## config.mk

```make
export PLATFORM = ihp-sg13g2
export DESIGN_NAME = multi_pulse_extender
export DESIGN_NICKNAME = d
export VERILOG_FILES = /design/src/rtl/multi_pulse_extender.sv
export SDC_FILE = /design/constraint.sdc
export NUM_CORES = 1
export LEC_CHECK = 0
export BUFFER_PORTS_ARGS = -buffer_cell sg13g2_buf_1
export CORE_MARGIN = 18
export CORE_UTILIZATION = 25
export CTS_CLUSTER_SIZE = 7
export DETAILED_ROUTE_END_ITERATION = 12
export GPL_ROUTABILITY_DRIVEN = 0
export GPL_TIMING_DRIVEN = 0
export PLACE_DENSITY_LB_ADDON = 0.1
export SLEW_MARGIN = 20
export SYNTH_ARGS = -nofsm -noshare
export SYNTH_HDL_FRONTEND = slang
export SYNTH_SLANG_ARGS = --single-unit
export TNS_END_PERCENT = 5
```

## constraint.sdc

```tcl
create_clock -name in_clock -period 1.7 [get_ports in_clock]
set_clock_uncertainty 0.2 [all_clocks]
set_input_delay 0.17 -clock in_clock [delete_from_list [all_inputs] [get_ports in_clock]]
set_output_delay 0.17 -clock in_clock [all_outputs]
set_load 0.02 [all_outputs]
```

## src/rtl/multi_pulse_extender.sv

```systemverilog
`default_nettype none
// +--------------------------------------------------------------------------+
// | multi_pulse_extender: per-channel rising-edge pulse stretcher with       |
// | set/ack length/mode config. Optional: PULSE_EXT_OVERRUN_EN (out_overrun) |
// | Revision: 1.0                                                            |
// +--------------------------------------------------------------------------+
module multi_pulse_extender #(
    parameter int CHANNELS    = 4,
    parameter int CNT_WIDTH   = 8,
    parameter int DEFAULT_LEN = 1,
    parameter int CH_WIDTH    = (CHANNELS > 1) ? $clog2(CHANNELS) : 1
) (
    input  logic                 in_clock,
    input  logic                 in_reset_n,
    input  logic                 in_set,
    input  logic [CH_WIDTH-1:0]  in_channel,
    input  logic [CNT_WIDTH-1:0] in_value,
    input  logic                 in_retrig,
    output logic                 out_ack,
    input  logic [CHANNELS-1:0]  in_signal,
    output logic [CHANNELS-1:0]  out_signal,
`ifdef PULSE_EXT_OVERRUN_EN
    output logic [CHANNELS-1:0]  out_overrun,
`endif
    output logic                 out_busy
);

    localparam logic [CNT_WIDTH-1:0] c_default_len = CNT_WIDTH'(DEFAULT_LEN);
    localparam logic [CNT_WIDTH-1:0] c_one         = CNT_WIDTH'(1);

    logic r_ack;

    always_ff @(posedge in_clock) begin
        if (!in_reset_n) begin
            r_ack <= 1'b0;
        end else begin
            r_ack <= in_set;
        end
    end

    assign out_ack  = r_ack;
    assign out_busy = |out_signal;

    genvar c;
    generate
        for (c = 0; c < CHANNELS; c++) begin : g_chan
            logic [CNT_WIDTH-1:0] r_len;
            logic [CNT_WIDTH-1:0] r_cnt;
            logic                 r_retrig;
            logic                 r_prev;
            logic                 r_out;
            logic [CNT_WIDTH-1:0] w_cnt_next;
            logic                 w_trig;
            logic                 w_wr;
            logic                 w_load;

            // Trigger sees the pre-write length/mode, so same-edge writes only affect later triggers.
            always_comb begin
                w_trig     = in_signal[c] & ~r_prev;
                w_wr       = in_set && (in_channel == CH_WIDTH'(c));
                w_load     = w_trig && (r_len != '0) && ((r_cnt == '0) || r_retrig);
                w_cnt_next = '0;
                if (w_load) begin
                    w_cnt_next = r_len;
                end else if (r_cnt != '0) begin
                    w_cnt_next = r_cnt - c_one;
                end
            end

            always_ff @(posedge in_clock) begin
                if (!in_reset_n) begin
                    r_len    <= c_default_len;
                    r_retrig <= 1'b0;
                    r_cnt    <= '0;
                    r_prev   <= 1'b1;
                    r_out    <= 1'b0;
                end else begin
                    r_prev <= in_signal[c];
                    r_cnt  <= w_cnt_next;
                    r_out  <= (w_cnt_next != '0);
                    if (w_wr) begin
                        r_len    <= in_value;
                        r_retrig <= in_retrig;
                    end
                end
            end

            assign out_signal[c] = r_out;

`ifdef PULSE_EXT_OVERRUN_EN
            logic r_ovr;

            // Clear beats set when a write and an overlapping trigger share an edge.
            always_ff @(posedge in_clock) begin
                if (!in_reset_n) begin
                    r_ovr <= 1'b0;
                end else if (w_wr) begin
                    r_ovr <= 1'b0;
                end else if (w_trig && (r_cnt != '0)) begin
                    r_ovr <= 1'b1;
                end
            end

            assign out_overrun[c] = r_ovr;
`endif
        end
    endgenerate

endmodule
`default_nettype wire
```

Yosys cells after proc, flatten, opt, wreduce, memory -nomap -nowiden
Index checks and enable logic that the tools add are counted.

word-level totals
  latch bits = 0
  logic and storage cells = 78
  flip-flop bits (word level) = 77
  output and inout bits = 6
  bits in writable memories = 0
  memory bits (read-only) = 0
  input port bits = 18
  memories = 0

operators by class
  add/sub/neg operators = 4
  shift operators = 0
  $mul = 0
  reductions and logical operators = 34
  bitwise logic cells = 8
  $lt $le $gt $ge = 0
  div/mod/pow operators = 0
  muxes and demuxes = 8
  equality and inequality tests = 3

operators by type and width
  kind                                               number
  nonzero test 8 bit                                 12
  2-to-1 mux 8 bit                                   8
  zero test 8 bit                                    4
  subtractor 8 x 1 -> 8 bit (second input constant)  4
  logical AND 1 bit                                  12
  AND 1 bit                                          4
  == test 2 bit (second input constant)              2
  logical OR 1 bit                                   4
  inverter 1 bit                                     4
  OR reduction 4 bit                                 1
  == test 2 x 1 -> 1 bit (second input constant)     1
  zero test 2 bit                                    1

Logic depth before layout (Yosys ltp)
Gate-level depths: netlist (run 1).

  depth after elaboration = 6
  depth in mapped cells = 6
  mapped depth without buffers = 4

Worst setup path after synthesis (run 1)
No wires, ideal clock.

  kind = register -> register
  start = register g_chan[1].r_cnt[2]
  end = register g_chan[1].r_cnt[4]
  clock period less this slack = 1,343 ps
  stages on the path, launching flop included = 7
  path slack = 357 ps
  arrival time = 1,004 ps
  path through = dfrbpq_1 -> or4_1 -> buf_4 -> o21ai_1 -> nand4_1 -> buf_4 -> a221oi_1

on the way
  word-level cells in the longest chain between the ends = 4
  elaborated cells between the ends (all ways) = 7
  classes of those cells = add/sub: 1; mux: 2; reduce/logical: 4

ends and longest elaborated chain
  element                                                            line  source
  start: declaration                                                 48    logic [CNT_WIDTH-1:0] r_cnt;
  start signal: assignment                                           79    r_cnt <= w_cnt_next;
  branches (longest 3 deep; another with subtractor 8 x 1 -> 8 bit)  n/a
  2-to-1 mux 8 bit *                                                 63    if (w_load) begin

Every way passes the cells marked *.
A chain may end at the register's enable or synchronous reset.

Worst setup path after layout (run 1)
Ends and elaborated chain as after synthesis.

==> results of run 1 <==
[synthesized netlist by cell type, types with 6 or more instances]
master and count:
buf_1 31, mux2_1 41, o21ai_1 22, a21oi_1 24, a221oi_1 15, nand2b_1 10, nand2_1 15, inv_1 9
nor4_2 6, and2_1 42, dfrbpq_1 77, or4_1 10, a21o_1 6, buf_2 7, nor3_1 41, nor2_1 19
nor4_1 23, or2_1 7
[cell type report]
type,instances,area [um^2],area share
sequential,77,3770,0.403
timing repair buffer,56,552,0.0589
tie,77,559,0.0596
buffer,41,332,0.0354
inverter,9,50.8,0.00542
clock buffer,17,749,0.0800
multi-input combinational,299,3340,0.356
clock inverter,3,16.3,0.00174
[worst paths after layout]
check                                     endpoint  slack (ps)  cells after the start
worst max-delay path            g_chan[1].r_cnt[4]         150                      7
worst min-delay path            g_chan[3].r_retrig          90                      4
worst max register to register  g_chan[1].r_cnt[4]         150                      7
worst min register to register  g_chan[1].r_retrig         120                      2
[sequential cells by signal, summed over array words and instances (netlist names)]
name and count:
g_chan.r_len 32, g_chan.r_out 4, g_chan.r_prev 4, out_ack 1, g_chan.r_cnt 32, g_chan.r_retrig 4
[metal layers]
layer	up-vias	part of all wire
Metal1	1814	-
Metal5	-	0
Metal3	28	0.45
Metal2	1405	0.53
Metal4	0	0.016
[logic make-up after synthesis]
logic type                share of synthesized area
AOI/OAI and AO/OA                            0.0948
xor gates and xnor gates                    0.00774
buffers and inverters                        0.0508
DFF                                           0.503
muxes                                        0.0992
other                                      0.000968
and+or+nand+nor                               0.244
[per-stage QoR]
stage,setup TNS [ps],hold WS (ps),power [uW],cells
2_1_floorplan,0,66.5,4150,503
5_1_grt,0,109,6910,579
6_report,0,88.1,6570,579
4_1_cts,0,71.5,6610,576
3_5_place_dp,-4400,113,4520,541
3_3_place_gp,-148,105,4490,525
[power breakdown]
part / internal, uW / switching [uW]
combinational: 745 / 846
clock: 1410 / 618
sequential: 2820 / 122
total: 4980 / 1590
[worst register-to-register path, delay by kind of cell, from the launching register on]
kind / cells / stage delay, ps
AOI/OAI and AO/OA: 2 / 320
DFF: 1 / 210
and+or+nand+nor: 2 / 370
buffers and inverters: 3 / 310
[timing repair]
item | 4_1_cts | 5_1_grt
resized for setup | 2 | 2
gates cloned | 0 | 0
endpoints found under the hold margin | 18 | 0
pin swaps | 1 | 2
setup buffers | 0 | 3
hold buffers | 15 | 0
endpoints found under the setup margin | 10 | 14
==> out/results.tsv, run 1 <==
metric	value	unit
outcome	complete, but fails checks	
failing checks	max-fanout violations	
Critical Path Fanout Max	8	
max-fanout violation count	1	
commonest cells after routing, fill and taps aside	dfrbpq_1, tiehi, buf_1	
post-layout util	0.319	
synthesized area per cell	17.6	um^2
Global Route Metal3 Usage	0.0835	
Data arrival, critical path	1500	ps
Max Cap Violations	0	
Remaining DRCs	0	
Cell Chain, Critical Path	or4_1, buf_4, o21ai_1, nand4_1, buf_4, buf_4, a221oi_1	
Worst Path Buf+Inv	3	
Area growth syn-to-layout	24.9	%
slowest cell on the critical path	or4_1	
GRT Max-Usage Layer	Metal2	
Routed Antenna Nets	0	
Metal4 wire length	242	um
gr usage total	0.0501	
CTS max path bufs	2	
Tapcells	0	
cell area after layout	9370	um^2
Die ar.	43800	um^2
fin crit share	0.911	
RSZ-0062 raised after global routing	false	
violation count after the first detailed-route iteration	200	
Most used DFF post-synth	dfrbpq_1	
min Tclk post-route	1550	ps
Max VDD drop	6220	uV
Worst slew margin	0.896	
n_diodes	0	
FF+latch count, synth	77	
Metal3 wire len	6960	um
Ys Warns	1	
number of buffers created by CTS	17	
CP delay by family, top	simple AND/OR/NAND/NOR gates	
PwrDens	701	nW/um^2
Worst setup EP type	flip-flop	
Overflow after GRT	0	
number of sinks on the clock net	77	
register area share after synthesis	0.503	
fmax	0.646	GHz
crit path kind	reg2reg	
Tightest Pin Transition	261	ps
CP Data Required Time	1660	ps
H-Tree Level Count	4	
I/O Pins	24	
reg2reg start	g_chan[1].r_cnt[2]	
drt first pass iters	4	
Core ar.	29400	um^2
largest cells by area after synthesis	dfrbpq_1, mux2_1, and2_1, nor3_1, nor4_1	
synthesized area	7500	um^2
setup violators final	0	
final slew viol count	0	
Gate Count Post-Synth	427	
Die X	209	um
largest net degree at the start of global routing	17	
min-delay src	in_reset_n	
Critical Path Max Stage Delay	220	ps
GR Metal4 Demand/Resource	0	
Critical Path Start Type	flip-flop	
initial core utilization	0.255	
PnR worst setup slack	152	ps
layout cell share with drive strength beyond 1	0.0656	
DR vias	3247	
vias in the first global route	3539	
Die H	209	um
Hold Path Class	in2reg	
hpwl dp	11600	um
initial antenna violation count	0	
CTS clk-pin slew, worst paths	30	ps
final hold vios	0	
area leader, netlist	dfrbpq_1	
first-pass GRT wire length	24200	um
crit path launch	g_chan[1].r_cnt[2]	
CTS root buf	buf_8	
Metal2 usage	0.121	
Metal2 wire length	8150	um
fin nets	596	
Worst-Skew Late Latency	300	ps
row count	45	
dpl ws	-394	ps
LEAKAGE	1.30	uW
most used cell along the critical path	buf_4	
fraction of synthesized cell area taken by the top area cell type	0.503	
routed vias/inst	5.61	
fill count	1964	
wire length reported by the detailed router	15400	um
placed cell area	8330	um^2
WL per Instance	26.5	um
Netlist cell types	27	
number of port buffers	22	
CTS tree	done	
No activity file was read; power rests on OpenSTA's default activity.
==> run 2, diff against run 1 <==
==> constraint.sdc (replaced) <==
create_clock -name in_clock -period 1.7 [get_ports in_clock]
set_clock_uncertainty 0.2 [all_clocks]
set_input_delay 0 -clock in_clock [delete_from_list [all_inputs] [get_ports in_clock]]
set_output_delay 0 -clock in_clock [all_outputs]
set_load 0.02 [all_outputs]
==> run 2 against run 1 <==
  * The run ends with negative hold slack, max-fanout violations unresolved
  * Sequential share of layout area fell by 0.19 points
  * Global-route usage barely moved
  * Clock power barely moved
  * Wire length rose by 0.23%
  * Count of clock-buffer cells in the layout did not move
  * Setup slack improved by 8.2 ps
  * Hold slack got worse by 99 ps
  * Design area rose by 0.46%
  * Total power barely moved
  * Utilization rose by 0.15 points
  * First-iteration DRC count fell by 9.5%
  * Largest cell class unchanged
==> out/results.tsv, run 2 (synthesized netlist as in run 1, its figures left out) <==
metric	value	unit	change
Metal3 wire len	6980	um	+0.29%
Sw Ratio	0.242		+0.000561
commonest cells after routing, fill and taps aside	dfrbpq_1, tiehi, buf_1		
Worst setup EP type	flip-flop		
cell area after layout	9410	um^2	+0.46%
routed vias/inst	5.58		-0.53%
fmax	0.650	GHz	+0.53%
RSZ-0062 raised after global routing	false		
LEAKAGE	1.29	uW	-0.18%
outcome	complete, but fails checks		
fin nets	598		+0.34%
Remaining DRCs	0		unchanged
FF-to-FF setup slack	160	ps	about the same
Cell Chain, Critical Path	or4_1, buf_4, o21ai_1, nand4_1, buf_4, buf_2, a221oi_1		
Routed Antenna Nets	0		unchanged
n_diodes	0		unchanged
CP Data Required Time	1660	ps	about the same
CTS clk-pin slew, worst paths	30	ps	about the same
Flop pwr share	0.449		about the same
Max Cap Violations	0		unchanged
I/O Pins	24		unchanged
vias in the first global route	3557		+0.51%
Data arrival, critical path	1500	ps	about the same
H-Tree Level Count	4		unchanged
number of buffers created by CTS	17		unchanged
CTS max path bufs	2		unchanged
number of port buffers	22		unchanged
first-pass GRT wire length	24300	um	+0.45%
Area growth syn-to-layout	25.5	%	
Hold Path Class	in2reg		
Worst-Skew Late Latency	300	ps	about the same
initial core utilization	0.255		unchanged
violation count after the first detailed-route iteration	181		-9.5%
min Tclk post-route	1540	ps	-8.22 ps
layout cell share with drive strength beyond 1	0.0637		-0.00195
largest net degree at the start of global routing	17		unchanged
PwrDens	697	nW/um^2	-0.56%
number of sinks on the clock net	77		unchanged
hpwl dp	11600	um	unchanged
Core ar.	29400	um^2	unchanged
gr usage total	0.0503		+0.000176
CTS root buf	buf_8		
Max VDD drop	6220	uV	about the same
Die ar.	43800	um^2	unchanged
crit path kind	reg2reg		
max-fanout violation count	1		unchanged
initial antenna violation count	0		unchanged
Tapcells	0		unchanged
final slew viol count	0		unchanged
Gate power share	0.241		about the same
placed cell area	8330	um^2	unchanged
most used cell along the critical path	buf_4		
WL per Instance	26.5	um	-0.11%
DR vias	3241		-0.18%
Critical Path Max Stage Delay	220	ps	about the same
Overflow after GRT	0		unchanged
Largest regs	g_chan.r_cnt: 32 flops, g_chan.r_len: 32 flops		
wire length reported by the detailed router	15400	um	+0.23%
Metal2 wire length	8280	um	+1.5%
setup violators final	0		unchanged
Fin Hold WS	-10.9	ps	-99.0 ps
Switch Pwr	1590	uW	+0.13%
Critical Path Fanout Max	8		unchanged
Tightest Pin Transition	272	ps	+11.4 ps
P_int	4970	uW	-0.17%
Worst slew margin	0.892		-0.00455
Die H	209	um	unchanged
slowest cell on the critical path	or4_1		
final hold vios	2		+2
fin crit share	0.906		-0.00483
failing checks	negative hold slack, max-fanout violations		
CTS tree	done		
power share of the clock group	0.310		about the same
Die X	209	um	unchanged
drt first pass iters	4		unchanged
Critical Path Start Type	flip-flop		
Metal4 wire length	133	um	-45%
row count	45		unchanged
## run 2: metal layers
metal | part of all wire | track usage
Metal2 | 0.54 | 0.122
Metal3 | 0.45 | 0.0837
Metal4 | 0.0086 | 0
Metal5 | 0 | 0
## run 2: final timing paths
| kind | startpoint | end | cells past startpoint |
|---|---|---|---|
| worst max-delay path | g_chan[1].r_cnt[2] | g_chan[1].r_cnt[4] | 7 |
| worst min register to register | g_chan[1].r_retrig | g_chan[1].r_retrig | 2 |
| worst min-delay path | in_reset_n | g_chan[3].r_retrig | 4 |
| worst max register to register | g_chan[1].r_cnt[2] | g_chan[1].r_cnt[4] | 7 |
## run 2: area by class of cell
type | count | area (um^2)
Timing Repair Buffer | 58 | 597
Buffer | 41 | 332
Tie cell | 77 | 559
Clock inverter | 3 | 16.3
Clock buffer | 17 | 749
Inverter | 9 | 49.0
Sequential cell | 77 | 3770
Fill cell | 1964 | 20000
Multi-Input combinational cell | 299 | 3340
## run 2: worst max-delay path, delay by kind of cell (launching register included)
family | cells | cell delay [ps]
flops | 1 | 210
buf+inv | 3 | 320
simple gates | 2 | 370
compound gates | 2 | 300
## run 2: metrics by stage
step | utilization | power [uW] | cells | worst slack (ps) | TNS [ps]
2_1_floorplan | - | 4150 | 503 | 357 | 0
3_3_place_gp | 0.279 | 4490 | 525 | 77.6 | 0
3_5_place_dp | 0.283 | 4520 | 541 | -224 | -1700
4_1_cts | 0.320 | 6620 | 581 | 58.9 | 0
5_1_grt | 0.320 | 6900 | 581 | 6.83 | 0
6_report | 0.320 | 6560 | 581 | 160 | 0
## run 2: power by group through the flow
stage / clock, uW / combinational [uW] / sequential, uW
after detailed placement: 0 / 1550 / 2970
after floorplan: 0 / 1220 / 2930
final: 2030 / 1580 / 2950
after global routing: 2160 / 1770 / 2970
after CTS: 2080 / 1600 / 2950
after global placement: 0 / 1520 / 2970
## run 2: repair_timing
action                                 CTS  global route
endpoints found under the hold margin   67             0
setup buffers                            1             0
hold buffers                            19             0
resized for setup                        0             2
setup endpoints to repair                3             4
pin swaps                                1             0
gates cloned                             0             0
